**src/rtl/alloc_pkg.sv**
```systemverilog
// Shared uop/rename packet types, RS target selection and alloc sizing constants.
// Pure declarations: no state, no latency, no flow control.
package alloc_pkg;

    localparam int ROBID_W        = 6;
    localparam int PREG_W         = 7;
    localparam int SIMID_W        = 16;
    localparam int ALLOC_NUM_RS   = 3;
    localparam int ALLOC_RS_DEPTH = 8;

    typedef enum logic [3:0] {
        UOP_NOP = 4'd0,
        UOP_ADD = 4'd1,
        UOP_SUB = 4'd2,
        UOP_AND = 4'd3,
        UOP_LD  = 4'd4,
        UOP_ST  = 4'd5,
        UOP_MUL = 4'd6,
        UOP_DIV = 4'd7
    } t_uop;

    typedef enum logic [1:0] {
        RS_ALU    = 2'd0,
        RS_MEM    = 2'd1,
        RS_MULDIV = 2'd2
    } t_rs_sel;

    typedef struct packed {
        logic               valid;
        logic [ROBID_W-1:0] robid;
    } t_nuke_pkt;

    typedef struct packed {
        logic [SIMID_W-1:0] SIMID;
        t_uop               uop;
        logic [15:0]        imm;
    } t_uinstr;

    typedef struct packed {
        logic [ROBID_W-1:0] robid;
        logic [PREG_W-1:0]  pdst;
        logic [PREG_W-1:0]  pdst_old;
        logic [PREG_W-1:0]  psrc1;
        logic [PREG_W-1:0]  psrc2;
        logic               psrc1_pend;
        logic               psrc2_pend;
    } t_rename_pkt;

    function automatic t_rs_sel f_alloc_target(input t_uinstr u);
        case (u.uop)
            UOP_LD, UOP_ST:   return RS_MEM;
            UOP_MUL, UOP_DIV: return RS_MULDIV;
            default:          return RS_ALU;
        endcase
    endfunction

endpackage

```
**src/rtl/alloc_credit_ctr.sv**
```systemverilog
// Per-RS credit counter: saturating at 0 and DEPTH, reload-to-full on flush; 1-cycle update.
// No flow control of its own; err pulses on a dropped increment or decrement.
module alloc_credit_ctr #(
    parameter int DEPTH = 8,
    parameter int CW    = $clog2(DEPTH + 1)
) (
    input  logic          clk,
    input  logic          reset,
    input  logic          inc,
    input  logic          dec,
    input  logic          reload,
    output logic [CW-1:0] count,
    output logic          zero,
    output logic          full,
    output logic          err
);

    logic [CW-1:0] r_count;
    logic          w_up;
    logic          w_dn;

    assign zero  = (r_count == '0);
    assign full  = (r_count == CW'(DEPTH));
    assign count = r_count;

    // A simultaneous inc and dec cancels, so it can never be an error.
    assign w_up = inc & ~dec & ~full;
    assign w_dn = dec & ~inc & ~zero;
    assign err  = ~reload & ((inc & ~dec & full) | (dec & ~inc & zero));

    always_ff @(posedge clk) begin
        if (reset || reload) begin
            r_count <= CW'(DEPTH);
        end else if (w_up) begin
            r_count <= r_count + 1'b1;
        end else if (w_dn) begin
            r_count <= r_count - 1'b1;
        end
    end

endmodule

```
**src/rtl/alloc.sv**
```systemverilog
// Credit-gated in-order dispatch of renamed uops to one of NUM_RS reservation stations.
// Latency 1 (rn1 -> ra1); alloc_ready_ra0 drops when the target RS has no credit or on nuke.
module alloc
    import alloc_pkg::*;
#(
    parameter int NUM_RS   = ALLOC_NUM_RS,
    parameter int RS_DEPTH = ALLOC_RS_DEPTH
) (
    input  logic              clk,
    input  logic              reset,
    input  t_nuke_pkt         nuke_rb1,
    input  logic              valid_rn1,
    input  t_uinstr           uinstr_rn1,
    input  t_rename_pkt       rename_rn1,
    output logic              alloc_ready_ra0,
    input  logic [NUM_RS-1:0] rs_credit_ret_rsx,
    output logic [NUM_RS-1:0] valid_ra1,
    output t_uinstr           uinstr_ra1,
    output t_rename_pkt       rename_ra1,
    output logic              rs_empty_ra0,
    output logic              credit_err
);

    localparam int CW = $clog2(RS_DEPTH + 1);

    t_rs_sel           w_tgt;
    logic [NUM_RS-1:0] w_tgt_oh;
    logic [NUM_RS-1:0] w_dec;
    logic [NUM_RS-1:0] w_zero;
    logic [NUM_RS-1:0] w_full;
    logic [NUM_RS-1:0] w_err;
    logic [CW-1:0]     w_count [NUM_RS];
    logic              w_acc;

    logic [NUM_RS-1:0] r_valid;
    t_uinstr           r_uinstr;
    t_rename_pkt       r_rename;
    logic              r_err;

    logic w_unused_ok;
    assign w_unused_ok = ^nuke_rb1.robid;

    assign w_tgt = f_alloc_target(uinstr_rn1);

    always_comb begin
        w_tgt_oh = '0;
        for (int i = 0; i < NUM_RS; i++) begin
            w_tgt_oh[i] = (int'(w_tgt) == i);
        end
    end

    // Ready looks only at the current counters: a return this cycle helps next cycle.
    assign alloc_ready_ra0 = ~nuke_rb1.valid & |(w_tgt_oh & ~w_zero);
    assign w_acc           = valid_rn1 & alloc_ready_ra0;
    assign w_dec           = w_acc ? w_tgt_oh : '0;

    for (genvar g = 0; g < NUM_RS; g++) begin : g_ctr
        alloc_credit_ctr #(
            .DEPTH (RS_DEPTH),
            .CW    (CW)
        ) u_ctr (
            .clk    (clk),
            .reset  (reset),
            .inc    (rs_credit_ret_rsx[g]),
            .dec    (w_dec[g]),
            .reload (nuke_rb1.valid),
            .count  (w_count[g]),
            .zero   (w_zero[g]),
            .full   (w_full[g]),
            .err    (w_err[g])
        );
    end

    always_ff @(posedge clk) begin
        if (reset) begin
            r_valid  <= '0;
            r_uinstr <= '0;
            r_rename <= '0;
            r_err    <= 1'b0;
        end else begin
            r_valid <= w_dec;
            if (w_acc) begin
                r_uinstr <= uinstr_rn1;
                r_rename <= rename_rn1;
            end
            r_err <= r_err | (|w_err);
        end
    end

    assign valid_ra1    = r_valid;
    assign uinstr_ra1   = r_uinstr;
    assign rename_ra1   = r_rename;
    assign credit_err   = r_err;
    assign rs_empty_ra0 = &w_full;

`ifdef SIMULATION
    always_ff @(posedge clk) begin
        if (!reset && w_acc) begin
            $display("UINFO %0d unit:AL target=%s robid=%0d credit=%0d",
                     uinstr_rn1.SIMID, w_tgt.name(), rename_rn1.robid,
                     w_count[w_tgt] - 1'b1);
        end
    end
`endif

endmodule

```
**config.mk**
```make
export PLATFORM = asap7
export DESIGN_NAME = alloc
export DESIGN_NICKNAME = d
export VERILOG_FILES = /design/src/rtl/alloc_pkg.sv /design/src/rtl/alloc_credit_ctr.sv /design/src/rtl/alloc.sv
export SDC_FILE = /design/constraint.sdc
export NUM_CORES = 1
export LEC_CHECK = 0
export ABC_AREA = 1
export BUFFER_PORTS_ARGS = -buffer_cell BUFx2_ASAP7_75t_R
export CORE_ASPECT_RATIO = 1.4
export CORE_MARGIN = 2.5
export CORE_UTILIZATION = 59
export CORNER = BC
export DETAILED_ROUTE_END_ITERATION = 16
export PLACE_DENSITY_LB_ADDON = 0.2
export SLEW_MARGIN = 20
export SYNTH_ARGS = -nofsm -noshare
export SYNTH_HDL_FRONTEND = slang
export SYNTH_HIERARCHICAL = 1
export SYNTH_MINIMUM_KEEP_SIZE = 0
export SYNTH_SLANG_ARGS = --single-unit
```
**constraint.sdc**
```tcl
# times in ps, capacitances in fF
create_clock -name clk -period 460 [get_ports clk]
set_clock_uncertainty 5 [all_clocks]
set_input_delay 23 -clock clk [delete_from_list [all_inputs] [get_ports clk]]
set_output_delay 23 -clock clk [all_outputs]
set_load 1 [all_outputs]
```
# After elaboration in Yosys (flattened, before gate mapping)
# Cells that the tools add are included.
[word_totals]
reg_bits = 88
latch_bits = 0
mem_bits_rw = 0
mem_bits_ro = 0
input_bits = 85
output_inout_bits = 78
word_cells = 93
memories = 0
[classes]
n_addsub = 6
multipliers = 0
div = 0
order_cmp = 0
n_eq_ne = 9
shifts = 0
mux = 8
n_bitwise = 42
n_reduce_logical = 13
[ops]
columns = ["operator", "count"]
rows = [
  ["$mux 4", 6],
  ["$and 1x1->1", 23],
  ["$eq 4x3->1 const B", 4],
  ["$not 1->1", 13],
  ["$add 4x1->4 const B", 3],
  ["$eq 4x4->1 const B", 3],
  ["$logic_not 4->1", 3],
  ["$sub 4x1->4 const B", 3],
  ["$reduce_bool 2->1", 3],
  ["$reduce_or 3->1", 2],
  ["$eq 2x2->1 const B", 2],
  ["$or 1x1->1", 4],
  ["$pmux 2 s2", 1],
  ["$reduce_or 2->1", 2],
  ["$and 3x3->3", 1],
  ["$mux 3", 1],
  ["$not 3->3", 1],
  ["$reduce_and 3->1", 1],
  ["$logic_not 2->1", 1],
  ["$logic_or 1x1->1", 1],
]

# Logic depth before layout (Yosys ltp)
# Gate-level depths: netlist of the first run.
[logic_depth]
ltp_word = 16
mapped_depth = 19
mapped_depth_nobuf = 15

# By module
# The synthesis of the first run kept the hierarchy.
[modules_own_cells]
columns = ["mod", "instances", "cells_each", "area_per_inst_um2", "seq_area_each_um2"]
rows = [
  ["alloc", 1, 439, 61.805, 22.162],
  ["alloc_credit_ctr", 3, 59, 6.590, 1.166],
]

# Worst setup path after synthesis of the first run
# Ideal clock, no wire load.
[synth_timing]
kind = "register to register"
start = "reg g_ctr[1].u_ctr.r_count[1]"
end = "reg g_ctr[0].u_ctr.r_count[2]"
setup_ps = 15.0
t_arrival_ps = 299.0
setup_slack_ps = 140.9
stages_incl_launch_ff = 18
path_cell_list = "DFFHQNx1 -> BUFx6f -> AND2x4 -> AND3x2 -> INVx1 -> NAND3x1 -> AOI21x1 -> BUFx6f -> BUFx12f -> BUFx12f -> AND3x1 -> NOR2x1 -> OAI21x1 -> NAND2x1 -> AOI21x1 -> AO21x1 -> XOR2x2 -> AOI21x1"
[synth_via]
elab_chain_len = 11
word_cells_on_any_way = 14
cone_classes = "mux (2); bitwise (9); reduce/logical (3)"
[synth_rtl]
columns = ["element", "line_no", "rtl"]
rows = [
  ["from (decl)", "alloc_credit_ctr.sv:18", "logic [CW-1:0] r_count;"],
  ["from (signal assigned)", "alloc_credit_ctr.sv:33", "r_count <= CW'(DEPTH);"],
  ["from (signal assigned)", "alloc_credit_ctr.sv:35", "r_count <= r_count + 1'b1;"],
  ["from (signal assigned)", "alloc_credit_ctr.sv:37", "r_count <= r_count - 1'b1;"],
  ["$logic_not 4->1 *", "alloc_credit_ctr.sv:22", "assign zero = (r_count == '0);"],
  ["net w_zero[1]", "alloc.sv:29", "logic [NUM_RS-1:0] w_zero;"],
  ["$not 3->3 *", "alloc.sv:53", "assign alloc_ready_ra0 = ~nuke_rb1.valid & |(w_tgt_oh & ~w_zero);"],
  ["$and 3x3->3 *", "alloc.sv:53", ""],
  ["$reduce_or 3->1 *", "alloc.sv:53", ""],
  ["$and 1x1->1 *", "alloc.sv:53", ""],
  ["net alloc_ready_ra0", "alloc.sv:15", "output logic alloc_ready_ra0,"],
  ["$and 1x1->1 *", "alloc.sv:54", "assign w_acc = valid_rn1 & alloc_ready_ra0;"],
  ["$mux 3 *", "alloc.sv:55", "assign w_dec = w_acc ? w_tgt_oh : '0;"],
  ["net w_dec[0]", "alloc.sv:28", "logic [NUM_RS-1:0] w_dec;"],
  ["$not 1->1", "alloc_credit_ctr.sv:27", "assign w_up = inc & ~dec & ~full;"],
  ["$and 1x1->1 (2 in series)", "alloc_credit_ctr.sv:27", ""],
  ["$mux 4 or $reduce_bool 2->1 (tied branches)", "n/a", ""],
  ["to (signal assigned)", "alloc_credit_ctr.sv:33", ""],
  ["to (signal assigned)", "alloc_credit_ctr.sv:35", ""],
  ["to (signal assigned)", "alloc_credit_ctr.sv:37", ""],
  ["to (decl)", "alloc_credit_ctr.sv:18", ""],
]
# Mark *: on every way through the listed nets, which the timed path passes. The rest lies on a longest branch.
# A chain may end at the register's enable or synchronous reset.

# Worst setup path in the final report of the first run
[layout_timing]
start = "reg g_ctr[2].u_ctr.r_count[1]"
end = "reg g_ctr[2].u_ctr.r_count[3]"
[layout_via]
elab_chain_len = 11
word_cells_on_any_way = 20
cone_classes = "add/sub (2); eq/ne (1); mux (3); bitwise (11); reduce/logical (3)"
[layout_rtl]
columns = ["element", "line_no"]
rows = [
  ["from (decl)", "alloc_credit_ctr.sv:18"],
  ["from (signal assigned)", "alloc_credit_ctr.sv:33"],
  ["from (signal assigned)", "alloc_credit_ctr.sv:35"],
  ["from (signal assigned)", "alloc_credit_ctr.sv:37"],
  ["$logic_not 4->1 *", "alloc_credit_ctr.sv:22"],
  ["net w_zero[2]", "alloc.sv:29"],
  ["$not 3->3 *", "alloc.sv:53"],
  ["$and 3x3->3 *", "alloc.sv:53"],
  ["$reduce_or 3->1 *", "alloc.sv:53"],
  ["$and 1x1->1 *", "alloc.sv:53"],
  ["$and 1x1->1 *", "alloc.sv:54"],
  ["$mux 3 *", "alloc.sv:55"],
  ["net w_dec[2]", "alloc.sv:28"],
  ["$not 1->1", "alloc_credit_ctr.sv:27"],
  ["$and 1x1->1 (2 in series)", "alloc_credit_ctr.sv:27"],
  ["$mux 4 or $reduce_bool 2->1 (tied branches)", "n/a"],
]
# Mark *: on every way through the listed nets, which the timed path passes. The rest lies on a longest branch. The select of a mux whose other input is x is not followed.

==> results.cfg, run 1 <==
[outcome]
status = finished, final reports clean

[timing]
hold_viol = 0
setup_tns_ps = 0
slew_headroom = 0.429
finalMaxSlewViolations = 0
fmax_mhz = 2930
worstMarginPinSlew_ps = 183
worst_slack_ps = 118
rsz0062_at_grt = no
setup_viol = 0
min_period_ps = 342
min_period_over_period = 0.743
holdWs_ps = 2.97

[floorplanning]
ioPinCount = 163
placementRows = 50
die_area_um2 = 282
die_y_um = 18.9
core_area_um2 = 133
start_util = 0.611
die_w_um = 14.9

[route]
wl_per_cell_um = 1.99
drc_errors = 0
vias_per_cell = 6.31
first_iter_violations = 116
firstDrtPassIters = 4
vias = 6293
m3WireLength_um = 1050
ant_nets = 0
finalWirelength_um = 1990
dr_wl_m4_um = 158
drt-m2-wl_um = 648

[placed_design]
hpwl_um = 1420
gp_congestion = 0.544
port_buffers = 156
dpl-instance-area_um2 = 90.5
place_inst = 831
dp_slack_ps = 122

[clock_network]
clk_pin_slew_ps = 22
cts_buffers = 9
cts_max_level = 3
cts_tree = done
clockBufferDepth = 2
cts-root-buf = BUFx4
clk_latency_ps = 49
cts.sinks = 88

[worst_setup_path]
worst_ep_arrival_time_ps = 373
cp.required_ps = 492
cp-end-kind = flop
path_max_fanout = 15
cp-start-kind = flop
criticalPathCategory = reg -> reg

[synth]
ys_seq_elements = 88
synth.area.top_cells = DFFHQNx1 (31%), NAND3x1 (15%), OAI21x1 (13%)
synthXorXnorAreaFrac = 0.0236
syn-num-nets = 701
yosys_warnings = 35
postSynthAreaPerCell_um2 = 0.132
yosysMostFrequentCell = INVx1
synthFlopType = DFFHQNx1
synth_comb_area_leader = compound AO/OA/AOI/OAI gates
synthCells = 616
synth_commonest_cells = INVx1 (99), OAI21x1 (90), DFFHQNx1 (88)
synth-simple-area-share = 0.255
yosysTopAreaCellShare = 0.315
synthAdderAreaFrac = 0
synth-compound-area-share = 0.267
synth_area_um2 = 81.6
ys_async_sr_fraction = 0
synth-seq-area-share = 0.315
ys_types = 25
yosys.area.top_type = DFFHQNx1

[pwr]
pwr-share-clk = 0.268
p_seq_frac = 0.448
p_int_mw = 0.472
p_leak_nw = 62.9
pwr-share-comb = 0.284
total_power_mw = 0.694
switching_share = 0.320
peakVddDrop_mv = 2.61
p_per_area_nw_per_um2 = 6710
switching_power_mw = 0.222

[finish]
drive_above_1_share = 0.430
multiInputGateArea_um2 = 44.6
final_util = 0.775
fin_area_um2 = 103
area_delta_synth_final_pct = 26.7
nNetsFinal = 979
nFillCells = 628
diodes = 0
final_cells = 998
register_area_um2 = 25.7

[min_path]
min_path_type = in -> reg

[global_routing]
grt_pass1_wl_um = 3110
grt_start_max_net_pins = 66
track_usage = 0.0838
grt_pass1_vias = 6178
grt_remaining_overflow = 0

[run]
maxCapViolCount = 0
## flip-flops by register name, summed over array words and instances, names as in the netlist
name	flops
rename_ra1	36
uinstr_ra1	36
valid_ra1	3
g_ctr.u_ctr/count	12
credit_err	1
## power by group through the flow
stage / clock network [mW] / registers, mW / logic [mW]
floorplan: 0 / 0.321 / 0.140
global placement: 0 / 0.322 / 0.165
detailed placement: 0 / 0.322 / 0.167
CTS: 0.188 / 0.311 / 0.196
global route: 0.196 / 0.311 / 0.205
finish: 0.186 / 0.311 / 0.197
## worst max-delay path: stages, from the launching register on
cell      delay [ps]
DFFHQNx1          56
AND2x4            23
AND3x2            15
NOR2x1            13
OAI21x1            9
AOI21x1           52
AND3x1            37
NOR2x1            17
OAI21x1           18
XOR2x2            32
INVx2              8
OAI21x1            8
NOR2x1            10
OAI21x1            9
NAND3x1           11
## kinds of logic after synthesis
| logic type | count (synthesis) |
|---|---|
| AOI/OAI and AO/OA | 190 |
| xor gates and xnor gates | 12 |
| buffers and inverters | 161 |
| DFF | 88 |
| and+or+nand+nor | 165 |
## repair_timing
item / CTS / global route
resized for setup: 0 / 0
endpoints found under the hold margin: 74 / 0
hold buffers: 152 / 0
setup buffers: 0 / 0
## metal layers
metal	up-vias	part of all wire	global-route usage
M7	-	0	0
M6	0	0	0
M5	0	0.067	0.0351
M4	106	0.079	0.0296
M3	335	0.53	0.183
M2	3316	0.33	0.157
M1	2536	-	-
## cells in the final DEF, fill, tap and decap left out, types with 3 or more instances in the layout
cell | synthesis | final
NAND2x1 | 27 | 27
OA21x2 | 6 | 6
BUFx4 | 13 | 9
INVx2 | 11 | 11
NAND3x1 | 76 | 76
OR3x1 | 3 | 3
XOR2x2 | 12 | 12
INVx1 | 99 | 98
AND2x4 | 3 | 3
AOI21x1 | 85 | 85
BUFx2 | 17 | 308
BUFx3 | 0 | 4
AND4x2 | 3 | 3
INVx3 | 4 | 8
AO21x1 | 9 | 9
OAI21x1 | 90 | 90
NOR2x1 | 27 | 27
BUFx6f | 8 | 3
NAND2x2 | 7 | 7
DFFHQNx1 | 88 | 88
AND2x2 | 4 | 4
AND3x1 | 7 | 7
AND3x2 | 6 | 6
## cell type report
cell class | instances | area share
clock buffer | 11 | 0.0138
multi-input combinational | 367 | 0.431
clock inverter | 4 | 0.00310
inverter | 114 | 0.0512
sequential | 88 | 0.248
tap | 100 | 0.0282
timing repair buffer | 314 | 0.224
## final timing paths
kind,from,end,slack [ps],cells past startpoint
worst min-delay path,nuke_rb1[6],g_ctr[2].u_ctr/count[3],3,3
worst max register to register,g_ctr[2].u_ctr/count[1],g_ctr[2].u_ctr/count[3],118,14
worst max-delay path,g_ctr[2].u_ctr/count[1],g_ctr[2].u_ctr/count[3],118,14
worst min register to register,uinstr_ra1[2],uinstr_ra1[2],38,3
(Power assumes the default switching activity.)
==> inputs of run 2 (changes only) <==
--- a/config.mk
+++ b/config.mk
@@ -9,7 +9,7 @@
 export BUFFER_PORTS_ARGS = -buffer_cell BUFx2_ASAP7_75t_R
 export CORE_ASPECT_RATIO = 1.4
 export CORE_MARGIN = 2.5
-export CORE_UTILIZATION = 59
+export CORE_UTILIZATION = 55
 export CORNER = BC
 export DETAILED_ROUTE_END_ITERATION = 16
 export PLACE_DENSITY_LB_ADDON = 0.2
==> constraint.sdc (replaced) <==
# times in ps, capacitances in fF
create_clock -name clk -period 320 [get_ports clk]
set_clock_uncertainty 5 [all_clocks]
set_input_delay 16 -clock clk [delete_from_list [all_inputs] [get_ports clk]]
set_output_delay 16 -clock clk [all_outputs]
set_load 1 [all_outputs]
==> run 2 against run 1 <==
Via count rose by 2.9%. Sequential share of layout area fell by 0.56 points. Setup slack got worse by 88 ps. Maximum frequency rose by 18%. First-iteration DRC count fell by 48%. Combinational power rose by 47%. Non-clock buffer count rose by 18. Die area rose by 5.1%. Wire length rose by 2.6%. Critical path type unchanged. Largest cell class unchanged. Largest power group unchanged.
==> results.cfg, run 2 (synthesis gave the netlist of run 1 again) <==
[pwr]
total_power_mw = 1.06
p_leak_nw = 65.3
p_int_mw = 0.728
pwr-share-clk = 0.306
switching_power_mw = 0.331
p_seq_frac = 0.420
pwr-share-comb = 0.274
p_per_area_nw_per_um2 = 10000
switching_share = 0.313
peakVddDrop_mv = 4.05

[min_path]
min_path_type = in -> reg
hold_start = uinstr_rn1[29]
whs_path_depth = 5
holdPathEnd = uinstr_ra1[29]

[clock_network]
cts_resized = 0
cts_max_level = 3
clk_latency_ps = 49
clk_pin_slew_ps = 23
cts-root-buf = BUFx4
cts.sinks = 88
clockBufferDepth = 2
cts_buffers = 9
cts_hold_buf = 158
cts_tree = done
post_cts.repair.setup_buffers = 0

[worst_setup_path]
cp.required_ps = 358
r2r_cells = 15
criticalPathCategory = reg -> reg
crit-reg2reg-launch = g_ctr[1].u_ctr/count[1]
worst_ep_arrival_time_ps = 327
r2r_setup_slack_ps = 30
rr_endpoint = g_ctr[2].u_ctr/count[3]
cp-start-kind = flop
path_max_fanout = 5
cp-end-kind = flop

[route]
vias = 6475
firstDrtPassIters = 4
vias_per_cell = 6.34
ant_nets = 0
finalWirelength_um = 2040
first_iter_violations = 60
drc_errors = 0
wl_per_cell_um = 2.00

[finish]
final_common_cell = BUFx2
diodes = 0
area_delta_synth_final_pct = 29.6
layout_common_cells = BUFx2 (316), INVx1 (98), OAI21x1 (90), DFFHQNx1 (88), AOI21x1 (85)
drive_above_1_share = 0.442
nNetsFinal = 997

[global_routing]
track_usage = 0.0822
grt_pass1_wl_um = 3200
grt_pass1_vias = 6347
grt_remaining_overflow = 0
grt_start_max_net_pins = 68

[floorplanning]
start_util = 0.569
die_area_um2 = 297
placementRows = 52
die_y_um = 19.4
core_area_um2 = 143
ioPinCount = 163
die_w_um = 15.3

[placed_design]
port_buffers = 156
hpwl_um = 1450
gp_congestion = 0.537

[timing]
fmax_mhz = 3450
finalMaxSlewViolations = 0
hold_viol = 0
setup_viol = 0
min_period_ps = 290
setup_tns_ps = 0
rsz0062_at_grt = no
min_period_over_period = 0.906
slew_headroom = 0.256
worstMarginPinSlew_ps = 238

[run]
maxCapViolCount = 0

[outcome]
status = finished, final reports clean
run 2: cell count changes in the layout (fill, tap and decap cells not counted):
cell          previous run  this run
CKINVDCx6p67             0         1
BUFx2                  308       316
BUFx3                    4        11
INVx3                    8         6
BUFx12                   0         2
BUFx4f                   0         1
BUFx6f                   3         5
run 2: worst max-delay path, stage by stage (launching register included):
cell and delay, ps:
DFFHQNx1 43, AND2x4 18, AND3x2 25, INVx1 9, NAND3x1 15, AOI21x1 18
AND3x1 20, NOR2x1 15, OAI21x1 23, XOR2x2 30, INVx2 9, OAI21x1 8
NOR2x1 9, OAI21x1 9, NAND3x1 10, BUFx2 16
run 2: power by group through the flow:
stage | logic (mW) | clock network (mW) | registers (mW)
after CTS | 0.287 | 0.328 | 0.445
after global routing | 0.302 | 0.339 | 0.446
after global placement | 0.242 | 0 | 0.461
after detailed placement | 0.245 | 0 | 0.462
final | 0.290 | 0.324 | 0.445
after floorplan | 0.201 | 0 | 0.461
run 2: metrics by stage:
step	util	area [µm²]	instances	setup slack, ps	hold slack [ps]
after floorplan	-	81.6	616	0.943	17.4
after global placement	0.639	91.5	844	40.0	31.1
after detailed placement	0.639	91.5	844	35.8	31.5
after CTS	0.736	106	1018	29.9	0.0272
after global routing	0.738	106	1021	18.1	-0.202
final	0.738	106	1021	30.0	1.38
run 2: layer usage:
| layer | track usage | vias up | wire (µm) |
|---|---|---|---|
| M7 | 0 | - | 0 |
| M6 | 0 | 0 | 0 |
| M5 | 0.0309 | 0 | 122 |
| M4 | 0.0316 | 110 | 189 |
| M3 | 0.179 | 347 | 1070 |
| M2 | 0.155 | 3445 | 659 |
| M1 | - | 2573 | - |
run 2: worst max-delay path by stage:
stage,start,endpoint
2_1_floorplan,g_ctr[1].u_ctr/count[1],g_ctr[0].u_ctr/count[2]
4_1_cts,g_ctr[1].u_ctr/count[1],g_ctr[2].u_ctr/count[3]
6_report,g_ctr[1].u_ctr/count[1],g_ctr[2].u_ctr/count[3]
5_1_grt,g_ctr[1].u_ctr/count[1],g_ctr[2].u_ctr/count[3]
3_5_place_dp,g_ctr[1].u_ctr/count[1],g_ctr[2].u_ctr/count[2]
3_3_place_gp,g_ctr[1].u_ctr/count[1],g_ctr[1].u_ctr/count[2]
run 2: area by class of cell:
cell class | instances | area (µm²)
clock buffers | 13 | 1.94
fillers | 655 | 37.6
repair buffers | 332 | 24.7
flip-flops and latches | 88 | 25.7
multi-input cells | 367 | 44.6
inverters | 114 | 5.29
well taps | 104 | 3.03
clock inverters | 3 | 0.525
